**src/rtl/alu_addsub_stage.sv**
```systemverilog
// alu_addsub_stage: two-stage add/sub front-end around an external adder; ADD_SAT_EN enables signed saturation
module alu_addsub_stage #(
  parameter int W = 16
) (
  input  logic         clk,
  input  logic         rst_n,
  input  logic         in_valid,
  output logic         in_ready,
  input  logic [2:0]   in_op,
  input  logic [W-1:0] in_a,
  input  logic [W-1:0] in_b,
  input  logic         flag_clr,
  output logic [W-1:0] add_a,
  output logic [W-1:0] add_b,
  output logic         add_cin,
  input  logic [W-1:0] add_sum,
  input  logic         add_cout,
  output logic         out_valid,
  input  logic         out_ready,
  output logic [W-1:0] out_result,
  output logic [3:0]   out_flags,
  output logic         carry_q
);
  typedef enum logic [2:0] {
    OP_ADD, OP_ADC, OP_SUB, OP_SBC, OP_CMP, OP_PASSA, OP_INC, OP_DEC
  } op_e;

  op_e          s1_op_q, s1_op_d;
  logic [W-1:0] s1_a_q, s1_a_d, s1_b_q, s1_b_d;
  logic         s1_valid_q, s1_valid_d;
  logic         out_valid_q, out_valid_d;
  logic [W-1:0] out_result_q, out_result_d;
  logic [3:0]   out_flags_q, out_flags_d;
  logic         carry_d;
  logic         adv, accept;
  logic [W-1:0] eff_b, res_pre;
  logic         eff_cin, c_flag, v_flag;

  assign adv      = s1_valid_q & (~out_valid_q | out_ready);
  assign in_ready = ~s1_valid_q | adv;
  assign accept   = in_valid & in_ready;

  // effective adder operand and carry-in for the op held in stage 1
  always_comb begin
    eff_b   = '0;
    eff_cin = 1'b0;
    case (s1_op_q)
      OP_ADD:         eff_b = s1_b_q;
      OP_ADC:         begin eff_b = s1_b_q;  eff_cin = carry_q; end
      OP_SUB, OP_CMP: begin eff_b = ~s1_b_q; eff_cin = 1'b1;    end
      OP_SBC:         begin eff_b = ~s1_b_q; eff_cin = carry_q; end
      OP_INC:         eff_cin = 1'b1;
      OP_DEC:         eff_b = '1;
      default:        ;
    endcase
  end

  // idle stage 1 parks the adder inputs at zero
  assign add_a   = s1_valid_q ? s1_a_q : '0;
  assign add_b   = s1_valid_q ? eff_b : '0;
  assign add_cin = s1_valid_q & eff_cin;

  assign c_flag = (s1_op_q != OP_PASSA) & add_cout;
  assign v_flag = (s1_op_q != OP_PASSA) & (add_a[W-1] == add_b[W-1]) & (add_sum[W-1] != add_a[W-1]);

`ifdef ADD_SAT_EN
  logic sat;
  // only the four add/sub ops (op[2]=0) clamp on signed overflow
  assign sat     = v_flag & ~s1_op_q[2];
  assign res_pre = sat ? {s1_a_q[W-1], {(W-1){~s1_a_q[W-1]}}} : add_sum;
`else
  assign res_pre = add_sum;
`endif

  // next-state for both pipeline stages and the persistent carry
  always_comb begin
    s1_valid_d   = accept | (s1_valid_q & ~adv);
    s1_op_d      = accept ? op_e'(in_op) : s1_op_q;
    s1_a_d       = accept ? in_a : s1_a_q;
    s1_b_d       = accept ? in_b : s1_b_q;
    out_valid_d  = adv ? 1'b1 : (out_ready ? 1'b0 : out_valid_q);
    out_result_d = adv ? ((s1_op_q == OP_CMP) ? '0 : res_pre) : out_result_q;
    out_flags_d  = adv ? {res_pre[W-1], res_pre == '0, c_flag, v_flag} : out_flags_q;
    carry_d      = adv ? c_flag : (flag_clr ? 1'b0 : carry_q);
  end

  // pipeline registers with synchronous active-low reset
  always_ff @(posedge clk) begin
    if (!rst_n) begin
      s1_valid_q   <= 1'b0;
      s1_op_q      <= OP_ADD;
      s1_a_q       <= '0;
      s1_b_q       <= '0;
      out_valid_q  <= 1'b0;
      out_result_q <= '0;
      out_flags_q  <= '0;
      carry_q      <= 1'b0;
    end else begin
      s1_valid_q   <= s1_valid_d;
      s1_op_q      <= s1_op_d;
      s1_a_q       <= s1_a_d;
      s1_b_q       <= s1_b_d;
      out_valid_q  <= out_valid_d;
      out_result_q <= out_result_d;
      out_flags_q  <= out_flags_d;
      carry_q      <= carry_d;
    end
  end

  assign out_valid  = out_valid_q;
  assign out_result = out_result_q;
  assign out_flags  = out_flags_q;
endmodule

```
**config.mk**
```make
export PLATFORM = ihp-sg13g2
export DESIGN_NAME = alu_addsub_stage
export DESIGN_NICKNAME = d
export VERILOG_FILES = /design/src/rtl/alu_addsub_stage.sv
export SDC_FILE = /design/constraint.sdc
export NUM_CORES = 1
export LEC_CHECK = 0
export BUFFER_PORTS_ARGS = -buffer_cell sg13g2_buf_4
export CAP_MARGIN = 20
export CELL_PAD_IN_SITES_DETAIL_PLACEMENT = 1
export CELL_PAD_IN_SITES_GLOBAL_PLACEMENT = 2
export CORE_MARGIN = 20
export CORE_UTILIZATION = 37
export DETAILED_ROUTE_END_ITERATION = 12
export HOLD_SLACK_MARGIN = 0.12
export PLACE_DENSITY = 0.87
export SYNTH_ARGS = -nofsm -noshare
export SYNTH_HDL_FRONTEND = slang
export SYNTH_SLANG_ARGS = --single-unit
export TNS_END_PERCENT = 20
```
**constraint.sdc**
```tcl
create_clock -name clk -period 2.8 [get_ports clk]
set_input_delay 0.14 -clock clk [delete_from_list [all_inputs] [get_ports clk]]
set_output_delay 0.14 -clock clk [all_outputs]
set_load 0.1 [all_outputs]
```
Yosys cells after proc, flatten, opt, wreduce, memory -nomap -nowiden
Cells that the tools add are included.
{"block": "classes", "bitwise": 14, "mux": 9, "n_reduce_logical": 8, "n_eq_ne": 9}
{"operator": "$mux W16", "count": 3}
{"operator": "$pmux W16 S3", "count": 1}
{"operator": "$logic_not A16 Y1", "count": 1}
{"operator": "$not A16 Y16", "count": 1}
{"operator": "$eq A3 B3 Y1 const B", "count": 3}
{"operator": "$and A1 B1 Y1", "count": 7}
{"operator": "$eq A3 B2 Y1 const B", "count": 2}
{"operator": "$reduce_or A3 Y1", "count": 2}
{"operator": "$mux W1", "count": 4}
{"operator": "$reduce_bool A2 Y1", "count": 2}
{"operator": "$reduce_or A2 Y1", "count": 2}
{"operator": "$eq A3 B1 Y1 const B", "count": 1}
{"operator": "$logic_not A3 Y1", "count": 1}
{"operator": "$ne A3 B3 Y1 const B", "count": 1}
{"operator": "$not A1 Y1", "count": 3}
{"operator": "$or A1 B1 Y1", "count": 3}
{"operator": "$pmux W1 S2", "count": 1}
{"operator": "$eq A1 B1 Y1", "count": 1}
{"operator": "$ne A1 B1 Y1", "count": 1}
{"block": "totals", "out_inout_bits": 56, "inputBits": 57, "elab_cells": 48, "register_bits": 58}

Logic depth before layout (Yosys ltp)
Gate-level depths: netlist (run 1).
{"block": "depth", "word_depth": 7, "depth_mapped": 8, "mapped_depth_nobuf": 5}

Worst setup path after synthesis (run 1)
No wires, ideal clock.
{"block": "synth_timing", "path_kind": "register to register", "from": "register out_valid_q, in the netlist out_valid", "to": "register s1_b_q[15]", "period_less_slack_ns": 1.591, "required_time_ns": 2.683, "arrival_ns": 1.474, "slack_ns": 1.209, "stages_incl_launch_ff": 8, "setup_ns": 0.117, "path_buffers": 2, "cell_sequence": "dfrbpq_1 -> nor2b_2 -> nand2_2 -> nand2_2 -> buf_8 -> buf_16 -> mux2_1 -> and2_1"}
{"block": "synth_via", "elab_chain_len": 5}
{"item": "start: declaration", "line": "31", "source": "logic out_valid_q, out_valid_d;"}
{"item": "start signal: assignment", "line": "103", "source": "out_valid_q <= out_valid_d;"}
{"item": "$not A1 Y1", "line": "39", "source": "assign adv = s1_valid_q & (~out_valid_q | out_ready);"}
{"item": "$or A1 B1 Y1", "line": "39"}
{"item": "$and A1 B1 Y1", "line": "39"}
{"item": "$or A1 B1 Y1", "line": "40", "source": "assign in_ready = ~s1_valid_q | adv;"}
{"item": "net in_ready", "line": "8", "source": "output logic in_ready,"}
{"item": "$and A1 B1 Y1", "line": "41", "source": "assign accept = in_valid & in_ready;"}
{"item": "end signal: assignment", "line": "93", "source": "s1_b_q <= '0;"}
{"item": "end signal: assignment", "line": "102", "source": "s1_b_q <= s1_b_d;"}
{"item": "end: declaration", "line": "29", "source": "logic [W-1:0] s1_a_q, s1_a_d, s1_b_q, s1_b_d;"}
The timed path passes the listed nets, and every way through them passes these cells.
A chain may end at the register's enable or synchronous reset.

Final worst setup path (run 1)
{"block": "layout_timing", "from": "register s1_op_q[1]", "to": "output add_b[7]"}
{"block": "layout_via", "elab_chain_len": 4, "elab_cells_between_ends": 10, "classes_between": "eq/ne (5); mux (2); reduce/logical (3)"}
{"item": "start: declaration", "line": "28", "source": "op_e s1_op_q, s1_op_d;"}
{"item": "start signal: assignment", "line": "100", "source": "s1_op_q <= s1_op_d;"}
{"item": "$eq A3 B3 Y1, or another cell as far along", "line": "47", "source": "case (s1_op_q)"}
{"item": "$reduce_or A3 Y1 (no line) / $reduce_or A2 Y1 (equally long branches)"}
{"item": "$pmux W16 S3 (*)", "line": "47"}
{"item": "$mux W16 (*)", "line": "60", "source": "assign add_b = s1_valid_q ? eff_b : '0;"}
{"item": "end: declaration", "line": "14", "source": "output logic [W-1:0] add_b,"}
Mark *: on every way between the ends. The rest lies on a longest branch, timed or not.

==> qor.txt, run 1 <==
status -> finished with violations
failing checks -> max-fanout violations
die height -> 165 µm
cts repair resizes -> 0
CP arrival -> 1.53 ns
Synth Flop Type -> dfrbpq_1
FF+latch count, synth -> 58
Initial Util -> 38.3%
Post-Syn Area -> 5790 µm²
leak pwr -> 409 nW
post-synth cell types -> 30
total wire length -> 14600 µm
Core Box Area -> 15100 µm²
H-Tree Depth -> 4
number of synthesis warnings -> 1
Ports -> 113
fin crit share -> 59.6%
Fin. Hold Viols -> 0
well-tap cell count -> 0
number of cells on the worst reg-to-reg path -> 7
Routed Antenna Nets -> 0
Net Sw Frac -> 21.5%
max-fanout violation count -> 1
TritonCTS clock tree -> done
Nets -> 616
Max rail drop VDD -> 0.00334 V
P_int -> 1.80 mW
Crit Path Category -> reg2out
gr ovfl total -> 0
Pwr Density -> 256 nW/µm²
first-pass GRT wire length -> 22100 µm
sequential element share of the synthesized area -> 49.1%
CP Max Fanout -> 7
Die ar. -> 27200 µm²
drt drc -> 0
Mapped Cells -> 311
CP Capture Type -> primary output
port bufs -> 112
DR pass1 iterations -> 4
initial antenna violation count -> 0
Max Slew Vio Count -> 0
Clk network pwr share -> 30.1%
worst path required time -> 2.66 ns
crit start category -> flip-flop
layout cell share with drive strength beyond 1 -> 24.2%
pin count of the biggest net entering global routing -> 17
max-cap violation count -> 0
transition time at the pin with the least slew margin -> 0.268 ns
part of the power in registers -> 52.2%
vias in the first global route -> 3148
# diodes -> 0
clk_skew -> 0.00485 ns
Sum Neg Setup Slack -> 0 ns
fin crit period -> 1.67 ns
combinational share of power -> 17.8%
GPL Wtd Cong -> 0.545
WHS -> 0.300 ns
clock sink total -> 58
CTS root buf -> buf_4
number of CTS-inserted buffers -> 17
max_slew headroom -> 89.3%
unrepaired setup endpoints after global routing -> false
vias post-DR -> 2829
Max Root-Sink Buffers -> 2
# rows -> 32
hpwl dp -> 11000 µm
P&R area growth vs syn -> 54.6%
Reg clk slew, reported paths -> 0.03 ns
fmax -> 599 MHz
DRT iter0 DRCs -> 110
later-pin clock latency in the skew report -> 0.32 ns
GRT Total Usage -> 7.40%
DR WL/cell -> 25.8 µm
Synth Area per Inst -> 18.6 µm²
flop2flop setup slack -> 1.33 ns
final setup violation count -> 0
hold path cells -> 2
Psw -> 491 µW
HP Class -> reg2reg
Die W -> 165 µm
Vias/cell -> 5.02
[registers in the layout, summed over array words and instances (netlist names)]
signal,count
out_result,16
carry_q,1
s1_a_q,16
s1_op_q,3
out_flags,4
s1_valid_q,1
out_valid,1
s1_b_q,16
[kinds of logic (layout without fill, tap and decap cells)]
family	Yosys count	in the layout	share of synthesized area [%]
mux	37	37	11.6
xor+xnor	6	6	1.51
compound gates	61	61	10.2
buf+inv	29	224	8.44
flops	58	58	49.1
simple gates	119	119	19.0
other cells	1	58	0.125
[per-stage QoR]
stage	util [%]	setup WS (ns)	cell area (µm²)	cells	power, mW
5_1_grt	59.2	0.980	8940	563	2.37
6_report	59.2	1.13	8940	563	2.29
4_1_cts	59.2	1.11	8940	563	2.31
3_3_place_gp	50.2	1.41	7570	482	1.55
2_1_floorplan	-	1.21	6200	368	1.46
3_5_place_dp	50.2	1.33	7570	482	1.56
[cells in the final DEF (no fill, tap or decap)]
cell / n
o21ai_1: 27
and3_1: 1
nor4_1: 4
nor2b_1: 29
xnor2_1: 1
or2_1: 1
buf_1: 29
nand2b_1: 3
a22oi_1: 19
buf_8: 16
a21oi_1: 14
mux2_1: 37
nor2_1: 3
nor2_2: 2
dfrbpq_1: 58
xor2_1: 5
nand2_1: 2
tiehi: 58
nand2_2: 2
dlygate4sd3_1: 58
buf_4: 113
nand3b_1: 1
inv_8: 1
a21oi_2: 1
nand3_1: 4
inv_1: 7
nand4_1: 1
and2_1: 65
nor2b_2: 1
[power by group through the flow]
stage | Combinational (mW) | Clock (mW) | Sequential [mW]
6_report | 0.407 | 0.688 | 1.19
5_1_grt | 0.433 | 0.741 | 1.20
4_1_cts | 0.407 | 0.706 | 1.19
3_5_place_dp | 0.354 | 0 | 1.20
3_3_place_gp | 0.349 | 0 | 1.20
2_1_floorplan | 0.218 | 0 | 1.24
[area by class of cell]
cell class                 instances  area (µm²)
multi-input combinational        223        2450
timing repair buffer             199        2780
clock buffer                      17         392
sequential                        58        2840
tie                               58         421
fill                             980        6150
clock inverter                     6        32.7
inverter                           2        23.6
[routing by layer]
layer	track usage (%)	wire length, µm	vias to the layer above
Metal1	-	-	1548
Metal2	19.1	8010	1253
Metal3	11.4	6230	28
Metal4	0	316	0
Metal5	0	0	-
[worst paths after layout]
kind / start / end
min: out_flags[0]$_SDFFE_PN0P_ / out_flags[0]$_SDFFE_PN0P_
max: s1_op_q[1]$_SDFFE_PN0P_ / add_b[7]
min reg2reg: out_flags[0]$_SDFFE_PN0P_ / out_flags[0]$_SDFFE_PN0P_
max reg2reg: out_valid$_SDFFE_PN0P_ / s1_b_q[11]$_SDFFE_PN0P_
[critical path, stage by stage (launching register included)]
cell      delay (ns)
dfrbpq_1        0.24
or2_1           0.22
nor2_2          0.11
a21oi_2         0.08
buf_1           0.16
o21ai_1         0.12
and2_1          0.11
buf_4           0.16
[cells in the mapped netlist (4+ instances only)]
library cell | count | area (µm²)
and2_1 | 65 | 590
dfrbpq_1 | 58 | 2840
mux2_1 | 37 | 671
nor2b_1 | 29 | 263
o21ai_1 | 27 | 245
a22oi_1 | 19 | 206
a21oi_1 | 14 | 127
buf_1 | 12 | 87.1
buf_8 | 8 | 189
xor2_1 | 5 | 72.6
nand3_1 | 4 | 36.3
nor4_1 | 4 | 43.5
[repair_timing]
action	4_1_cts	5_1_grt
hold buffers	58	0
setup buffers	0	0
hold endpoints to repair	56	0
endpoints found under the setup margin	0	0
Note: power is estimated with default switching activity, not from simulation.
==> run 2: changes to the inputs <==
--- a/config.mk
+++ b/config.mk
@@ -10,10 +10,10 @@
 export CELL_PAD_IN_SITES_DETAIL_PLACEMENT = 1
 export CELL_PAD_IN_SITES_GLOBAL_PLACEMENT = 2
 export CORE_MARGIN = 20
-export CORE_UTILIZATION = 37
+export CORE_UTILIZATION = 31
 export DETAILED_ROUTE_END_ITERATION = 12
 export HOLD_SLACK_MARGIN = 0.12
-export PLACE_DENSITY = 0.87
+export PLACE_DENSITY = 0.77
 export SYNTH_ARGS = -nofsm -noshare
 export SYNTH_HDL_FRONTEND = slang
 export SYNTH_SLANG_ARGS = --single-unit
==> constraint.sdc (replaced) <==
create_clock -name clk -period 1.4 [get_ports clk]
set_input_delay 0.07 -clock clk [delete_from_list [all_inputs] [get_ports clk]]
set_output_delay 0.07 -clock clk [all_outputs]
set_load 0.1 [all_outputs]
==> qor.txt, run 2 (synthesis results as in run 1) <==
fin crit period -> 1.33 ns
vias in the first global route -> 3170
Routed Antenna Nets -> 0
CP Max Fanout -> 8
combinational share of power -> 17.8%
CP Capture Type -> primary output
transition time at the pin with the least slew margin -> 0.229 ns
port bufs -> 112
final setup violation count -> 0
DR pass1 iterations -> 4
gr ovfl total -> 0
Die ar. -> 31200 µm²
max-fanout violation count -> 1
Pwr Density -> 513 nW/µm²
max-cap violation count -> 0
commonest non-fill, non-tap cell in the layout -> buf_4
H-Tree Depth -> 4
fin crit share -> 95.3%
Max Root-Sink Buffers -> 2
layout cell share with drive strength beyond 1 -> 26.3%
clk_skew -> 0.00616 ns
Die W -> 177 µm
Reg clk slew, reported paths -> 0.03 ns
Vias/cell -> 4.85
CP arrival -> 1.26 ns
Fin. Hold Viols -> 0
drt drc -> 0
total wire length -> 14700 µm
Clk network pwr share -> 31.6%
Max Slew Vio Count -> 0
unrepaired setup endpoints after global routing -> true
Psw -> 1.03 mW
well-tap cell count -> 0
max_slew headroom -> 90.9%
Initial Util -> 32.1%
P&R area growth vs syn -> 59.0%
Crit Path Category -> reg2out
most frequent cells in the layout -> 104 x buf_4, 65 x and2_1, 58 x tiehi
# rows -> 35
P_int -> 3.69 mW
Ports -> 113
crit start category -> flip-flop
CTS root buf -> buf_4
clock sink total -> 58
status -> finished with violations
HP Class -> reg2reg
Max rail drop VDD -> 0.00421 V
pin count of the biggest net entering global routing -> 17
leak pwr -> 585 nW
DR WL/cell -> 25.5 µm
Setup WS post-layout -> 0.0663 ns
Core Box Area -> 18000 µm²
GPL Wtd Cong -> 0.539
later-pin clock latency in the skew report -> 0.33 ns
GRT Total Usage -> 6.57%
vias post-DR -> 2811
die height -> 177 µm
hpwl dp -> 11000 µm
failing checks -> max-fanout violations
Sum Neg Setup Slack -> 0 ns
first-pass GRT wire length -> 22700 µm
Nets -> 623
TritonCTS clock tree -> done
Setup WS pre-CTS -> 0.173 ns
worst path required time -> 1.33 ns
initial antenna violation count -> 0
fmax -> 750 MHz
DRT iter0 DRCs -> 81
Net Sw Frac -> 21.8%
number of CTS-inserted buffers -> 17
part of the power in registers -> 50.6%
# diodes -> 0
run 2: changes by cell type in the layout (fill, tap and decap cells not counted), moves of 3 or more:
cell and delta:
dfrbpq_2 +3, buf_1 +6, buf_8 +11, buf_2 +8, buf_4 -9, dfrbpq_1 -3
run 2: power by group through the flow:
stage          combinational, mW  clock (mW)  sequential [mW]
6_report                   0.841        1.49             2.39
5_1_grt                    0.896        1.61             2.40
4_1_cts                    0.833        1.53             2.39
3_5_place_dp               0.709           0             2.41
3_3_place_gp               0.702           0             2.41
2_1_floorplan              0.436           0             2.49
run 2: worst max-delay path: stages (launching register included):
cell and delay [ns]:
dfrbpq_1 0.21, or2_2 0.15, nor2_2 0.07, a21oi_2 0.06, buf_8 0.11, o21ai_1 0.09, and2_1 0.12, buf_8 0.11
run 2: final timing paths:
check | startpoint | to | slack (ns) | depth (start not counted)
worst min register to register | out_flags[0]$_SDFFE_PN0P_ | out_flags[0]$_SDFFE_PN0P_ | 0.30 | 2
worst min-delay path | out_flags[0]$_SDFFE_PN0P_ | out_flags[0]$_SDFFE_PN0P_ | 0.30 | 2
worst max-delay path | s1_op_q[0]$_SDFFE_PN0P_ | add_b[4] | 0.07 | 7
worst max register to register | out_valid$_SDFFE_PN0P_ | s1_a_q[10]$_SDFFE_PN0P_ | 0.14 | 6
run 2: timing repair:
action	4_1_cts	5_1_grt
gates resized for setup	16	11
hold buffers	58	0
setup buffers	1	1
hold endpoints to repair	58	0
pin swaps	1	2
endpoints found under the setup margin	13	25
run 2: layout make-up:
cell class / count / area, µm²
tie: 58 / 421
timing repair buffer: 206 / 2960
clock buffer: 26 / 457
clock inverter: 6 / 32.7
sequential: 58 / 2850
multi-input combinational: 223 / 2460
inverter: 2 / 23.6
fill: 1189 / 8830
run 2: routing by layer:
| layer | routed length, µm | vias to the layer above | global-route usage [%] |
|---|---|---|---|
| Metal5 | 0 | - | 0 |
| Metal1 | - | 1571 | - |
| Metal4 | 126 | 0 | 0 |
| Metal2 | 8500 | 1208 | 17.5 |
| Metal3 | 6120 | 32 | 9.74 |
run 2: metrics by stage:
step	utilization, %	power, mW	std cells	hold WS [ns]	area [µm²]
after global placement	42.2	3.11	487	0.241	7610
after global routing	51.0	4.91	579	0.295	9200
after CTS	50.8	4.75	578	0.294	9150
after floorplan	-	2.92	368	0.164	6200
final	51.0	4.72	579	0.304	9200
after detailed placement	42.2	3.12	487	0.240	7610
==> run 3: changes to the inputs <==
--- a/config.mk
+++ b/config.mk
@@ -6,12 +6,12 @@
 export NUM_CORES = 1
 export LEC_CHECK = 0
 export BUFFER_PORTS_ARGS = -buffer_cell sg13g2_buf_4
-export CAP_MARGIN = 20
 export CELL_PAD_IN_SITES_DETAIL_PLACEMENT = 1
 export CELL_PAD_IN_SITES_GLOBAL_PLACEMENT = 2
 export CORE_MARGIN = 20
 export CORE_UTILIZATION = 31
 export DETAILED_ROUTE_END_ITERATION = 12
+export GPL_TIMING_DRIVEN = 0
 export HOLD_SLACK_MARGIN = 0.12
 export PLACE_DENSITY = 0.77
 export SYNTH_ARGS = -nofsm -noshare
==> qor.txt, run 3 (synthesis results as in run 1) <==
unrepaired setup endpoints after global routing -> true
P&R area growth vs syn -> 71.7%
gr busiest metal -> Metal2
initial antenna violation count -> 0
Vias/cell -> 4.90
transition time at the pin with the least slew margin -> 0.244 ns
worst path required time -> 1.33 ns
most frequent cells in the layout -> 99 x buf_4, 64 x and2_1, 60 x dlygate4sd3_1
Ports -> 113
WHS -> 0.304 ns
Setup WS post-layout -> -0.0567 ns
# diodes -> 0
Fin. Hold Viols -> 0
Die W -> 177 µm
# rows -> 35
DR WL/cell -> 27.0 µm
Metal3 GRT Util -> 11.2%
H-Tree Depth -> 4
fin crit period -> 1.46 ns
Metal4 GRT Util -> 0.161%
Metal2 Use GR -> 18.0%
Worst Path Buf+Inv -> 5
pin count of the biggest net entering global routing -> 17
CP arrival -> 1.39 ns
CTS root buf -> buf_4
max-cap violation count -> 0
leak pwr -> 561 nW
Final Cell Area -> 9940 µm²
failing checks -> max-fanout violations, negative setup slack
DRT iter0 DRCs -> 63
Max Slew Vio Count -> 0
CP top delay family -> buffers and inverters
DR pass1 iterations -> 4
clock sink total -> 58
Pwr Total -> 4.75 mW
fin crit share -> 104%
gr ovfl total -> 0
clk_skew -> 0.00268 ns
ordered cell list for the critical path -> buf_1 > buf_1 > and3_2 > buf_8 > buf_8 > a21oi_1 > o21ai_1 > and2_1 > buf_8
Setup WS pre-CTS -> -0.131 ns
CP Max Fanout -> 8
HP Class -> reg2reg
Reg clk slew, reported paths -> 0.03 ns
dpl cells -> 502
max-fanout violation count -> 1
commonest non-fill, non-tap cell in the layout -> buf_4
final std cells w/o fill -> 604
status -> finished with violations
layout cell share with drive strength beyond 1 -> 29.0%
die height -> 177 µm
number of CTS-inserted buffers -> 17
first-pass GRT wire length -> 24400 µm
final setup violation count -> 11
later-pin clock latency in the skew report -> 0.33 ns
fmax -> 686 MHz
GPL Wtd Cong -> 0.545
well-tap cell count -> 0
Initial Util -> 32.1%
Max rail drop VDD -> 0.0110 V
Routed Antenna Nets -> 0
Post-DP Area -> 7980 µm²
Post-Route Utilization -> 55.1%
CP Capture Type -> primary output
GRT Total Usage -> 7.14%
port bufs -> 111
Crit Path Category -> reg2out
vias in the first global route -> 3440
TritonCTS clock tree -> done
max_slew headroom -> 90.3%
crit start category -> flip-flop
Nets -> 657
CP most frequent cell -> buf_8
Pwr Density -> 478 nW/µm²
Sum Neg Setup Slack -> -0.352 ns
vias post-DR -> 2962
hpwl dp -> 11900 µm
drt drc -> 0
Max Root-Sink Buffers -> 2
Core Box Area -> 18000 µm²
delay of the slowest critical-path stage -> 0.21 ns
Die ar. -> 31200 µm²
total wire length -> 16300 µm
slowest cell on the critical path -> dfrbpq_2
==> run 3: what timing repair did <==
item,in CTS,in global routing
pin swaps,8,8
endpoints found under the setup margin,63,56
setup buffers,10,13
cloned,0,0
endpoints found under the hold margin,57,0
gates resized for setup,53,22
hold buffers,60,0
==> run 3: power breakdown <==
part | internal, mW | total, mW | switching, mW
Combinational | 0.501 | 0.980 | 0.479
Clock | 0.871 | 1.38 | 0.512
Sequential | 2.35 | 2.38 | 0.0373
==> run 3: path summary, 6_finish.rpt <==
kind / cells past startpoint / slack [ns] / endpoint / from
worst max-delay path: 9 / -0.06 / add_b[8] / s1_op_q[1]$_SDFFE_PN0P_
worst min-delay path: 2 / 0.30 / out_flags[0]$_SDFFE_PN0P_ / out_flags[0]$_SDFFE_PN0P_
worst max register to register: 8 / 0.09 / s1_b_q[0]$_SDFFE_PN0P_ / s1_valid_q$_SDFF_PN0_
worst min register to register: 2 / 0.30 / out_flags[0]$_SDFFE_PN0P_ / out_flags[0]$_SDFFE_PN0P_
==> run 3: routing by layer <==
layer | wire length [µm] | vias up
Metal1 | - | 1629
Metal2 | 9270 | 1304
Metal3 | 6870 | 29
Metal4 | 168 | 0
Metal5 | 0 | -
==> run 3: area by class of cell <==
class	count	area, µm²
tie	58	421
timing repair buffer	216	3310
inverter	2	23.6
multi-input combinational	223	2470
buffer	24	443
clock inverter	6	32.7
fill	1141	8100
clock buffer	17	392
sequential	58	2850
==> run 3: worst reg2reg max path, delay by kind of cell (launching register included) <==
| family | cells | stage delay (ns) |
|---|---|---|
| simple gates | 3 | 0.18 |
| buf+inv | 4 | 0.66 |
| flops | 1 | 0.17 |
| mux | 1 | 0.17 |
